File: config.mk
export PLATFORM = ihp-sg13g2
export DESIGN_NAME = seq_detect_ctrl
export DESIGN_NICKNAME = d
export VERILOG_FILES = /design/src/rtl/seq_detect_ctrl.sv
export SDC_FILE = /design/constraint.sdc
export NUM_CORES = 1
export LEC_CHECK = 0
export ABC_AREA = 1
export BUFFER_PORTS_ARGS = -buffer_cell sg13g2_buf_2
export CORE_ASPECT_RATIO = 0.5
export CORE_MARGIN = 25
export CORE_UTILIZATION = 50
export CTS_BUF_LIST = sg13g2_buf_4 sg13g2_buf_8
export CTS_CLUSTER_SIZE = 8
export DETAILED_ROUTE_END_ITERATION = 12
export GPL_ROUTABILITY_DRIVEN = 0
export GPL_TIMING_DRIVEN = 0
export PLACE_DENSITY = 0.75
export SYNTH_ARGS = -nofsm -noshare
export SYNTH_HDL_FRONTEND = slang
export SYNTH_SLANG_ARGS = --single-unit
File: constraint.sdc
create_clock -name clk -period 2 [get_ports clk]
set_input_delay 0.3 -clock clk [delete_from_list [all_inputs] [get_ports clk]]
set_output_delay 0.3 -clock clk [all_outputs]
set_load 0.05 [all_outputs]
File: src/rtl/seq_detect_ctrl.sv
// Run controller for a programmable serial pattern matcher: accepts a job
// configuration, fills a W-bit shift window, counts overlapping matches and retires with a status.
module seq_detect_ctrl #(
  parameter int W     = 8,
  parameter int CNT_W = 8,
  parameter int TO_W  = 16
) (
  input  logic             clk,
  input  logic             rst,
  input  logic             cfg_vld,
  output logic             cfg_rdy,
  input  logic [W-1:0]     cfg_pattern,
  input  logic [W-1:0]     cfg_mask,
  input  logic [CNT_W-1:0] cfg_count,
  input  logic [TO_W-1:0]  cfg_timeout,
  input  logic             in_vld,
  input  logic             in,
  input  logic             abort,
  output logic             busy,
  output logic             match,
  output logic             done,
  output logic [1:0]       done_status,
  output logic [CNT_W-1:0] match_cnt
);

  // state | meaning
  // IDLE  | waiting for a configuration
  // FILL  | shifting in the first W bits, no match evaluation until full
  // RUN   | window full, every accepted bit is match-evaluated
  // DONE  | one-cycle retire, done pulse
  typedef enum logic [1:0] {IDLE, FILL, RUN, DONE} state_t;

  localparam int FW = $clog2(W + 1);

  state_t            state, next_state;
  logic [W-1:0]      pat_q, mask_q, window;
  logic [CNT_W-1:0]  target_q, cnt_inc;
  logic [TO_W-1:0]   timeout_q, cyc_cnt;
  logic [FW-1:0]     fill_cnt;
  logic [W-1:0]      new_window;
  logic              accept, active, full, hit, hit_target, timeout_hit;

  assign accept      = (state == IDLE) && cfg_vld;
  assign active      = (state == FILL) || (state == RUN);
  assign new_window  = {window[W-2:0], in};
  assign full        = in_vld && ((state == RUN) ||
                       ((state == FILL) && (fill_cnt == FW'(W - 1))));
  assign hit         = full && (((new_window ^ pat_q) & mask_q) == '0);
  assign cnt_inc     = (match_cnt == '1) ? match_cnt : match_cnt + CNT_W'(1);
  assign hit_target  = hit && (cnt_inc == target_q);
  assign timeout_hit = (timeout_q != '0) && (cyc_cnt == timeout_q - TO_W'(1));

  always_ff @(posedge clk or posedge rst) begin
    if (rst) state <= IDLE;
    else     state <= next_state;
  end

  always_comb begin
    next_state = state;
    case (state)
      IDLE: if (cfg_vld) next_state = FILL;
      FILL, RUN: begin
        if (abort || hit_target || timeout_hit) next_state = DONE;
        else if ((state == FILL) && full)       next_state = RUN;
      end
      DONE: next_state = IDLE;
      default: next_state = IDLE;
    endcase
  end

  always_comb begin
    cfg_rdy = (state == IDLE);
    busy    = active;
    done    = (state == DONE);
  end

  always_ff @(posedge clk or posedge rst) begin
    if (rst) begin
      pat_q       <= '0;
      mask_q      <= '0;
      target_q    <= '0;
      timeout_q   <= '0;
      window      <= '0;
      fill_cnt    <= '0;
      cyc_cnt     <= '0;
      match_cnt   <= '0;
      done_status <= 2'b00;
      match       <= 1'b0;
    end else if (accept) begin
      pat_q       <= cfg_pattern;
      mask_q      <= cfg_mask;
      target_q    <= (cfg_count == '0) ? CNT_W'(1) : cfg_count;
      timeout_q   <= cfg_timeout;
      window      <= '0;
      fill_cnt    <= '0;
      cyc_cnt     <= '0;
      match_cnt   <= '0;
      done_status <= 2'b00;
      match       <= 1'b0;
    end else if (active) begin
      cyc_cnt <= cyc_cnt + TO_W'(1);
      if (in_vld) window <= new_window;
      if ((state == FILL) && in_vld) fill_cnt <= fill_cnt + FW'(1);
      // an abort on the same cycle as a match still shifts the bit but credits nothing
      match <= hit && !abort;
      if (hit && !abort) match_cnt <= cnt_inc;
      if (abort)            done_status <= 2'b10;
      else if (hit_target)  done_status <= 2'b00;
      else if (timeout_hit) done_status <= 2'b01;
    end else begin
      match <= 1'b0;
    end
  end

endmodule

Word level (Yosys, flattened, before mapping)
Cells that the tools add are included.
{"block": "word_totals", "latchBits": 0, "output_inout_bits": 14, "in_bits": 46, "ff_bits": 80, "rom_bits": 0, "ramBits": 0, "elab_cells": 79, "n_memories": 0}
{"block": "op_classes", "n_reduce_logical": 29, "muxes": 24, "div_mod_pow": 0, "eq_ne": 9, "n_addsub": 4, "n_mul": 0, "n_shift": 0, "order_cmp": 0, "bitwise_logic": 2}
{"cell": "8-bit two-way mux", "n": 5}
{"cell": "16-bit two-way mux", "n": 2}
{"cell": "7-bit two-way mux", "n": 3}
{"cell": "16-bit by 1-bit adder with 16-bit output (second input constant)", "n": 1}
{"cell": "16-bit equality test", "n": 1}
{"cell": "8-bit logical NOT", "n": 2}
{"cell": "2-bit two-way mux", "n": 8}
{"cell": "16-bit nonzero test", "n": 1}
{"cell": "16-bit by 1-bit subtractor with 16-bit output (second input constant)", "n": 1}
{"cell": "4-bit two-way mux", "n": 3}
{"cell": "2-bit AND reduction", "n": 5}
{"cell": "1-bit logical AND", "n": 9}
{"cell": "8-bit by 1-bit adder with 8-bit output (second input constant)", "n": 1}
{"cell": "8-bit AND", "n": 1}
{"cell": "8-bit equality test", "n": 1}
{"cell": "8-bit equality test (second input constant)", "n": 1}
{"cell": "2-bit nonzero test", "n": 4}
{"cell": "8-bit XOR", "n": 1}
{"cell": "2-bit case mux with 3 select lines", "n": 1}
{"cell": "4-bit by 1-bit adder with 4-bit output (second input constant)", "n": 1}
{"cell": "2-bit equality test (second input constant)", "n": 2}
{"cell": "4-bit by 3-bit equality test with 1-bit output (second input constant)", "n": 1}
{"cell": "1-bit logical OR", "n": 4}
{"cell": "4-bit nonzero test", "n": 1}
{"cell": "7 further kinds", "n": 8}

Depth between registers and ports, before layout
Gate-level depths: netlist of run 1.
{"block": "logic_depth", "depth_word": 10, "depth_mapped": 22, "mapped_depth_nobuf": 21}

Least setup slack after synthesis of run 1
No wires, ideal clock.
{"block": "synth_path", "path_type": "register to register", "from": "register match_cnt[0]", "to": "register state[0]", "arrival_ns": 1.790, "path_stages_with_launch": 18, "setup_ns": 0.119, "required_ns": 1.881, "synth_period_minus_slack_ns": 1.909, "slack_ns": 0.091, "path_buffers": 1, "cell_sequence": "dfrbpq_1 -> buf_2 -> nand2_1 -> nor3_2 -> nand2_1 -> inv_1 -> nand3_1 -> inv_1 -> nand2_2 -> o21ai_1 -> xnor2_1 -> nand2_1 -> nor4_1 -> a21oi_2 -> nand2_2 -> nand2_2 -> nand2_2 -> nor2b_2"}
{"block": "synth_between", "elab_chain_len": 8, "word_cells_on_any_way": 11, "classes_between": "add/sub: 1; eq/ne: 3; mux: 3; reduce/logical: 4"}
{"element": "start, declared", "line": "23", "text": "output logic [CNT_W-1:0] match_cnt"}
{"element": "start signal, assigned", "line": "106", "text": "if (hit && !abort) match_cnt <= cnt_inc;"}
{"element": "8-bit by 1-bit adder with 8-bit output / 8-bit equality test (equally long branches)", "line": "49", "text": "assign cnt_inc = (match_cnt == '1) ? match_cnt : match_cnt + CNT_W'(1);"}
{"element": "8-bit two-way mux *", "line": "49"}
{"element": "8-bit equality test *", "line": "50", "text": "assign hit_target = hit && (cnt_inc == target_q);"}
{"element": "1-bit logical AND *", "line": "50"}
{"element": "1-bit logical OR * (2 in series)", "line": "63", "text": "if (abort || hit_target || timeout_hit) next_state = DONE;"}
{"element": "2-bit two-way mux / 3-bit != test (equally long branches)"}
{"element": "2-bit case mux with 3 select lines / 2-bit AND reduction (equally long branches)"}
{"element": "end signal, assigned", "line": "55", "text": "else state <= next_state;"}
{"element": "end, declared", "line": "35", "text": "state_t state, next_state;"}
Every way passes the cells marked *; elsewhere a longest branch is shown, timed or not.
A chain may end at the register's enable or synchronous reset.

Worst setup path in the final report of run 1
{"block": "layout_path", "from": "register state[0]", "to": "register cyc_cnt[15]"}
{"block": "layout_between", "elab_chain_len": 3, "word_cells_on_any_way": 7, "classes_between": "eq/ne: 2; mux: 1; reduce/logical: 4"}
{"element": "2-bit by 1-bit equality test with 1-bit output (tied with other cells)", "line": "44", "text": "assign active = (state == FILL) || (state == RUN);"}
{"element": "1-bit logical OR / 1-bit logical AND (equally long branches)", "line": "44, 43"}
{"element": "2-bit nonzero test (no line) / 16-bit two-way mux (equally long branches)"}
{"element": "end signal, assigned", "line": "101", "text": "cyc_cnt <= cyc_cnt + TO_W'(1);"}
{"element": "end, declared", "line": "38", "text": "logic [TO_W-1:0] timeout_q, cyc_cnt;"}
Parallel ways exist; a longest one is shown, timed or not.

==> results of run 1 <==
## cells in the mapped netlist, drive strengths merged
library cell / n
a21o: 1
a21oi: 31
a221oi: 2
a22oi: 1
and2: 1
buf: 11
dfrbpq: 80
inv: 62
mux2: 21
nand2: 83
nand2b: 6
nand3: 25
nand3b: 1
nand4: 4
nor2: 55
nor2b: 7
nor3: 17
nor4: 4
o21ai: 31
or2: 2
xnor2: 18
xor2: 7
## path summary, 6_finish.rpt
kind                                start             end  slack (ns)  depth (start not counted)
max                              state[0]     cyc_cnt[15]        0.05                         23
min                               cfg_vld    match_cnt[7]        0.24                          2
max reg2reg                      state[0]     cyc_cnt[15]        0.05                         23
min reg2reg                done_status[1]  done_status[1]        0.30                          2
max in group asynchronous             rst    timeout_q[0]        0.83                          6
min in group asynchronous             rst       window[3]        0.54                          4
## metrics by stage
stage                     power, mW  instance area, µm²  util, %  worst slack (ns)
final                          6.00                9070     63.4            0.0457
after global routing           6.31                9070     63.4            -0.129
after CTS                      5.90                8840     61.9         -0.000951
after detailed placement       4.66                8160     57.1            -0.140
after global placement         4.58                7990     55.9            -0.457
after floorplan                4.27                7460        -            0.0911
## registers in the layout, summed over array words and instances (netlist names)
register     count
cyc_cnt         16
done_status      2
fill_cnt         4
mask_q           8
match            1
match_cnt        8
pat_q            8
state            2
target_q         8
timeout_q       16
window           7
## cells by family after synthesis
group / Yosys count
and+or+nand+nor: 205
DFF: 80
buffers and inverters: 73
AOI/OAI and AO/OA: 66
xor gates and xnor gates: 25
muxes: 21
## layer usage
metal	track usage, %	part of all wire (%)	vias up	routed length [µm]
Metal1	-	-	1908	-
Metal2	16.8	52	1571	7800
Metal3	10.6	43	104	6400
Metal4	0.135	4.7	2	696
Metal5	0	0.094	-	14
## worst register-to-register path: stages (launching register included)
cell	delay, ns
dfrbpq_2	0.20
xnor2_1	0.11
buf_2	0.10
inv_4	0.04
buf_16	0.07
nand2b_2	0.06
nor2_2	0.08
inv_2	0.05
nor2_2	0.07
nand2_2	0.06
nor2_2	0.09
inv_2	0.04
nor3_2	0.10
nand2_2	0.07
nor2_2	0.09
nand2_2	0.06
inv_2	0.04
nand2_2	0.05
inv_2	0.04
nand2_2	0.05
nor2_2	0.09
inv_2	0.05
o21ai_1	0.13
a21oi_1	0.10
## power by group through the flow
stage	clock, mW	combinational (mW)	sequential, mW
6_report	1.03	1.76	3.21
5_1_grt	1.10	1.95	3.26
2_1_floorplan	0	1.07	3.20
4_1_cts	1.04	1.66	3.20
3_3_place_gp	0	1.36	3.22
3_5_place_dp	0	1.44	3.22
## timing repair
action	in CTS	in global routing
setup buffers	33	31
resized for setup	6	16
endpoints found under the setup margin	6	9
pin swaps	10	21
endpoints found under the hold margin	0	0
## area by class of cell
type | instances | area share (%)
plain buffers | 10 | 0.820
repair buffers | 141 | 13.1
multi-input cells | 317 | 34.4
inverters | 62 | 4.00
clock buffers | 17 | 4.42
flip-flops and latches | 80 | 43.3
## placed cells by master (no fill, tap or decap), types with 3 or more instances in the layout
cell type / n
xnor2_1: 18
xor2_1: 7
buf_1: 83
nor3_2: 4
buf_8: 17
inv_1: 52
nand4_1: 4
nor3_1: 13
nor2b_1: 6
o21ai_1: 31
nor4_1: 3
buf_2: 66
inv_2: 8
nand2_1: 72
dfrbpq_2: 3
nand3_1: 25
dfrbpq_1: 77
a21oi_1: 29
nor2_2: 7
nand2_2: 11
nor2_1: 48
mux2_1: 21
nand2b_1: 4
==> impl_metrics.toml, run 1 <==
[drt]
vias = 3585
drt_iter0_markers = 262
routed_wirelength_um = 14900
ant_nets = 0
wl_per_cell_um = 23.8
viasPerCell = 5.72
drc = 0
dr.pass1.iters = 4

[layout]
stdcell_count = 627
ff_latch_area_mm2 = 0.00392
antennaDiodeCount = 0
final_nets = 675
drive_gt1_share_pct = 20.1
fill_cells = 741
multi_input_area_mm2 = 0.00312
area_growth_pct = 21.6

[critical_path]
cp_max_fo = 5
cp-end-kind = "flop"
crit_slowest_cell = "dfrbpq_2"
slowest_delay_ns = 0.20
start_kind = "flop"
cp.buffers_inverters = 8
cp_cell_sequence = "xnor2_1 -> buf_2 -> inv_4 -> buf_16 -> nand2b_2 -> nor2_2 -> inv_2 -> nor2_2 -> nand2_2 -> nor2_2 -> inv_2 -> nor3_2 -> nand2_2 -> nor2_2 -> nand2_2 -> inv_2 -> nand2_2 -> inv_2 -> nand2_2 -> nor2_2 -> inv_2 -> o21ai_1 -> a21oi_1"
crit_family = "simple AND/OR/NAND/NOR gates"
arrival_ns = 2.05
critPathRequiredTime_ns = 2.10
critical_path_class = "flop to flop"

[pwr]
p_clk_share_pct = 17.1
switching_share_pct = 26.2
p_switching_mw = 1.57
internal-power_mw = 4.42
leakagePower_nw = 378
peakVddDrop_mv = 12.4
pwr-share-comb_pct = 29.3
pwr_density_cell_mw_per_mm2 = 662
pwr-share-seq_pct = 53.5

[clock_tree]
clockBufferDepth = 2
cts.sinks = 80
cts_buffers = 17
tritoncts = "built"
cts.clk_slew.worst_paths_ns = 0.03
root_buffer = "buf_8"
cts_hold_buf = 0
clock_latency_ns = 0.23
cts.htree.levels = 4

[place]
dp_cells = 553
port_buffers = 59
dp_hpwl_um = 10900

[status]
outcome = "finished with violations"
violations = "fanout limit"

[synth]
synth_xor_area_share_pct = 4.87
synth_top_area_share_pct = 52.6
synth_comb_area_leader = "simple AND/OR/NAND/NOR gates"
synth_seq_cells = 80
syn_inst = 470
ys_types = 32
yosys.area.top_type = "dfrbpq_1"
synth.area.top_cells = "dfrbpq_1 (53%), nand2_1 (7.3%), mux2_1 (5.1%)"
synth_compound_area_share_pct = 8.40
synth_area_per_cell_um2 = 15.9
syn_nets = 516
synth-simple-area-share_pct = 23.0
synthMuxAreaShare_pct = 5.11
yosysWarnings = 1
synth-seq-area-share_pct = 52.6
syn_area_mm2 = 0.00746

[grt]
grt_max_degree = 17
grt_usage_pct = 6.68
grt_overflow = 0
antenna_found_initial = 0
grt_pass1_wl_um = 22600
grt_pass1_vias = 3536

[sta]
setup_violations = 0
rsz0062_at_grt = "true"
skew_ns = 0.00890
period_share_pct = 97.7
fmax_mhz = 512
fin_hold_ws_ns = 0.242
slew_viol_final = 0
drv_fanout = 1
fin_tns_setup_ns = 0
worstMarginPinSlew_ns = 0.277
fin_crit_ns = 1.95
final_hold_viol_count = 0
slew_headroom_pct = 88.9

[worst_hold_path]
hold_path.class = "input port to flop"

[floorplan]
die_area_mm2 = 0.0304
row_count = 22
die_y_um = 136
tapCellCount = 0
core-area_mm2 = 0.0143
die_w_um = 223
ioPinCount = 60
start_util_pct = 52.2

[flow_run]
maxCapViolCount = 0
(Power assumes the default switching activity.)
==> run 2, diff against run 1 <==
--- a/config.mk
+++ b/config.mk
@@ -9,13 +9,13 @@
 export BUFFER_PORTS_ARGS = -buffer_cell sg13g2_buf_2
 export CORE_ASPECT_RATIO = 0.5
 export CORE_MARGIN = 25
-export CORE_UTILIZATION = 50
+export CORE_UTILIZATION = 53
 export CTS_BUF_LIST = sg13g2_buf_4 sg13g2_buf_8
 export CTS_CLUSTER_SIZE = 8
 export DETAILED_ROUTE_END_ITERATION = 12
 export GPL_ROUTABILITY_DRIVEN = 0
 export GPL_TIMING_DRIVEN = 0
-export PLACE_DENSITY = 0.75
+export PLACE_DENSITY = 0.79
 export SYNTH_ARGS = -nofsm -noshare
 export SYNTH_HDL_FRONTEND = slang
 export SYNTH_SLANG_ARGS = --single-unit
==> run 2 against run 1 <==
Against the previous run:
- critical path depth unchanged
- combinational power decreased by 6%
- design area increased by 0.26%
- critical path type unchanged
- final cell count decreased by 0.48%
- register-to-register slack about the same
- the flow still finishes with violations (fanout limit)
- clock-buffer cell count unchanged
- flip-flop and latch count unchanged
==> impl_metrics.toml, run 2 (same netlist as run 1, synthesis figures left out) <==
[grt]
grt_pass1_vias = 3573
grt_usage_pct = 6.82
antenna_found_initial = 0
grt_overflow = 0
grt_pass1_wl_um = 22700
grt_max_degree = 17

[critical_path]
arrival_ns = 2.06
cp_num_cells = 23
slowest_delay_ns = 0.18
crit_family = "simple AND/OR/NAND/NOR gates"
start_kind = "flop"
critPathRequiredTime_ns = 2.09
critical_path_class = "flop to flop"
cp-end-kind = "flop"
cp_max_fo = 4
cp_cell_sequence = "buf_8 -> xnor2_1 -> inv_4 -> buf_16 -> nand2b_2 -> nor2_2 -> inv_2 -> nor2_2 -> nand2_2 -> nor2_2 -> inv_2 -> nor3_2 -> nand2_2 -> nor2_2 -> nand2_2 -> inv_4 -> nand2_2 -> inv_2 -> nand2_2 -> nor2_2 -> inv_2 -> o21ai_1 -> a21oi_1"
reg2reg_depth = 23
r2r-end = "cyc_cnt[15]"
crit_slowest_cell = "dfrbpq_1"
cp.buffers_inverters = 8
rr_startpoint = "state[1]"
r2r_slack_ns = 0.04
crit_start = "state[1]"

[drt]
vias = 3660
dr.pass1.iters = 5
drc = 0
routed_wirelength_um = 15300
ant_nets = 0
metal3_length_um = 6200
viasPerCell = 5.87
drt_iter0_markers = 280
wirelength_metal2_um = 8400
wl_per_cell_um = 24.5
metal4_length_um = 701

[sta]
final_hold_viol_count = 0
fmax_mhz = 510
period_share_pct = 98.1
drv_fanout = 1
worstMarginPinSlew_ns = 0.310
slew_viol_final = 0
rsz0062_at_grt = "true"
slew_headroom_pct = 87.6
skew_ns = 0.00597
fin_crit_ns = 1.96
setup_violations = 0

[layout]
final_nets = 672
fill_cells = 614
area_growth_pct = 21.9
antennaDiodeCount = 0
final_common_cell = "buf_1"
drive_gt1_share_pct = 21.2
final_cell_mix = "buf_1 (79), dfrbpq_1 (77), nand2_1 (72), buf_2 (66), inv_1 (51)"
top_regs = "cyc_cnt: 16 flops, timeout_q: 16 flops"
stdcell_count = 624

[status]
violations = "fanout limit"
outcome = "finished with violations"

[floorplan]
tapCellCount = 0
die_y_um = 134
start_util_pct = 56.2
die_area_mm2 = 0.0291
die_w_um = 218
core-area_mm2 = 0.0133
row_count = 21
ioPinCount = 60

[clock_tree]
tritoncts = "built"
cts.clk_slew.worst_paths_ns = 0.03
cts_buffers = 17
clock_latency_ns = 0.22
root_buffer = "buf_8"
cts.sinks = 80
cts_hold_buf = 0
clockBufferDepth = 2
cts.htree.levels = 4

[place]
port_buffers = 59
dp_hpwl_um = 11300
dp_cells = 551

[worst_hold_path]
hold_path.class = "input port to flop"
hold_end = "match_cnt[7]"
min_from = "cfg_vld"
min_path_cells = 2

[pwr]
pwr_density_cell_mw_per_mm2 = 647
peakVddDrop_mv = 15.2
total_power_mw = 5.88
leakagePower_nw = 321

[flow_run]
maxCapViolCount = 0
[run 2: cell count changes in the layout (fill, tap and decap cells not counted), sizes merged]
cell  delta
buf      -3
[run 2: worst reg2reg max path, delay by kind of cell (launching register included)]
family,cells,stage delay [ns]
AND/OR/NAND/NOR,12,0.85
buffers and inverters,8,0.42
XOR/XNOR,1,0.16
flip-flops,1,0.18
AO/OA/AOI/OAI,2,0.22
[run 2: per-stage QoR]
step	utilization (%)	hold slack, ns	setup WS (ns)	cell area, µm²	TNS, ns
after floorplan	-	0.272	0.0911	7460	0
after global placement	60.3	0.282	-0.434	7990	-34.21
after detailed placement	61.5	0.287	-0.172	8150	-0.802
after CTS	66.1	0.233	0.00374	8770	0
after global routing	68.6	0.228	-0.119	9090	-0.607
final	68.6	0.245	0.0380	9090	0
[run 2: how the worst max path moves through the flow]
| stage | slack [ns] | endpoint |
|---|---|---|
| 4_1_cts | 0.004 | cyc_cnt[15] |
| 3_3_place_gp | -0.43 | match_cnt[3] |
| 6_report | 0.04 | cyc_cnt[15] |
| 2_1_floorplan | 0.09 | state[0] |
| 3_5_place_dp | -0.17 | state[0] |
| 5_1_grt | -0.12 | state[0] |
[run 2: cell type report]
type	count	area [µm²]	area share (%)
repair buffers	137	1150	12.7
clock buffers	17	401	4.41
multi-input cells	317	3140	34.6
plain buffers	11	103	1.14
inverters	62	365	4.01
flip-flops and latches	80	3920	43.2
[run 2: what timing repair did]
item,in CTS,in global routing
endpoints found under the setup margin,7,9
gates resized for setup,5,25
setup buffers,26,33
pin swaps,15,28
endpoints found under the hold margin,0,0
cloned,0,0
[run 2: power by group]
group	switching, mW	total [mW]	internal, mW
clock	0.395	1.01	0.617
sequential	0.254	3.22	2.96
combinational	0.894	1.65	0.759
total	1.54	5.88	4.34
[run 2: metal layers]
layer,track usage [%],share of wire [%]
Metal2,17.7,55
Metal3,10.4,40
Metal4,0.0616,4.6
Metal5,0,0.16
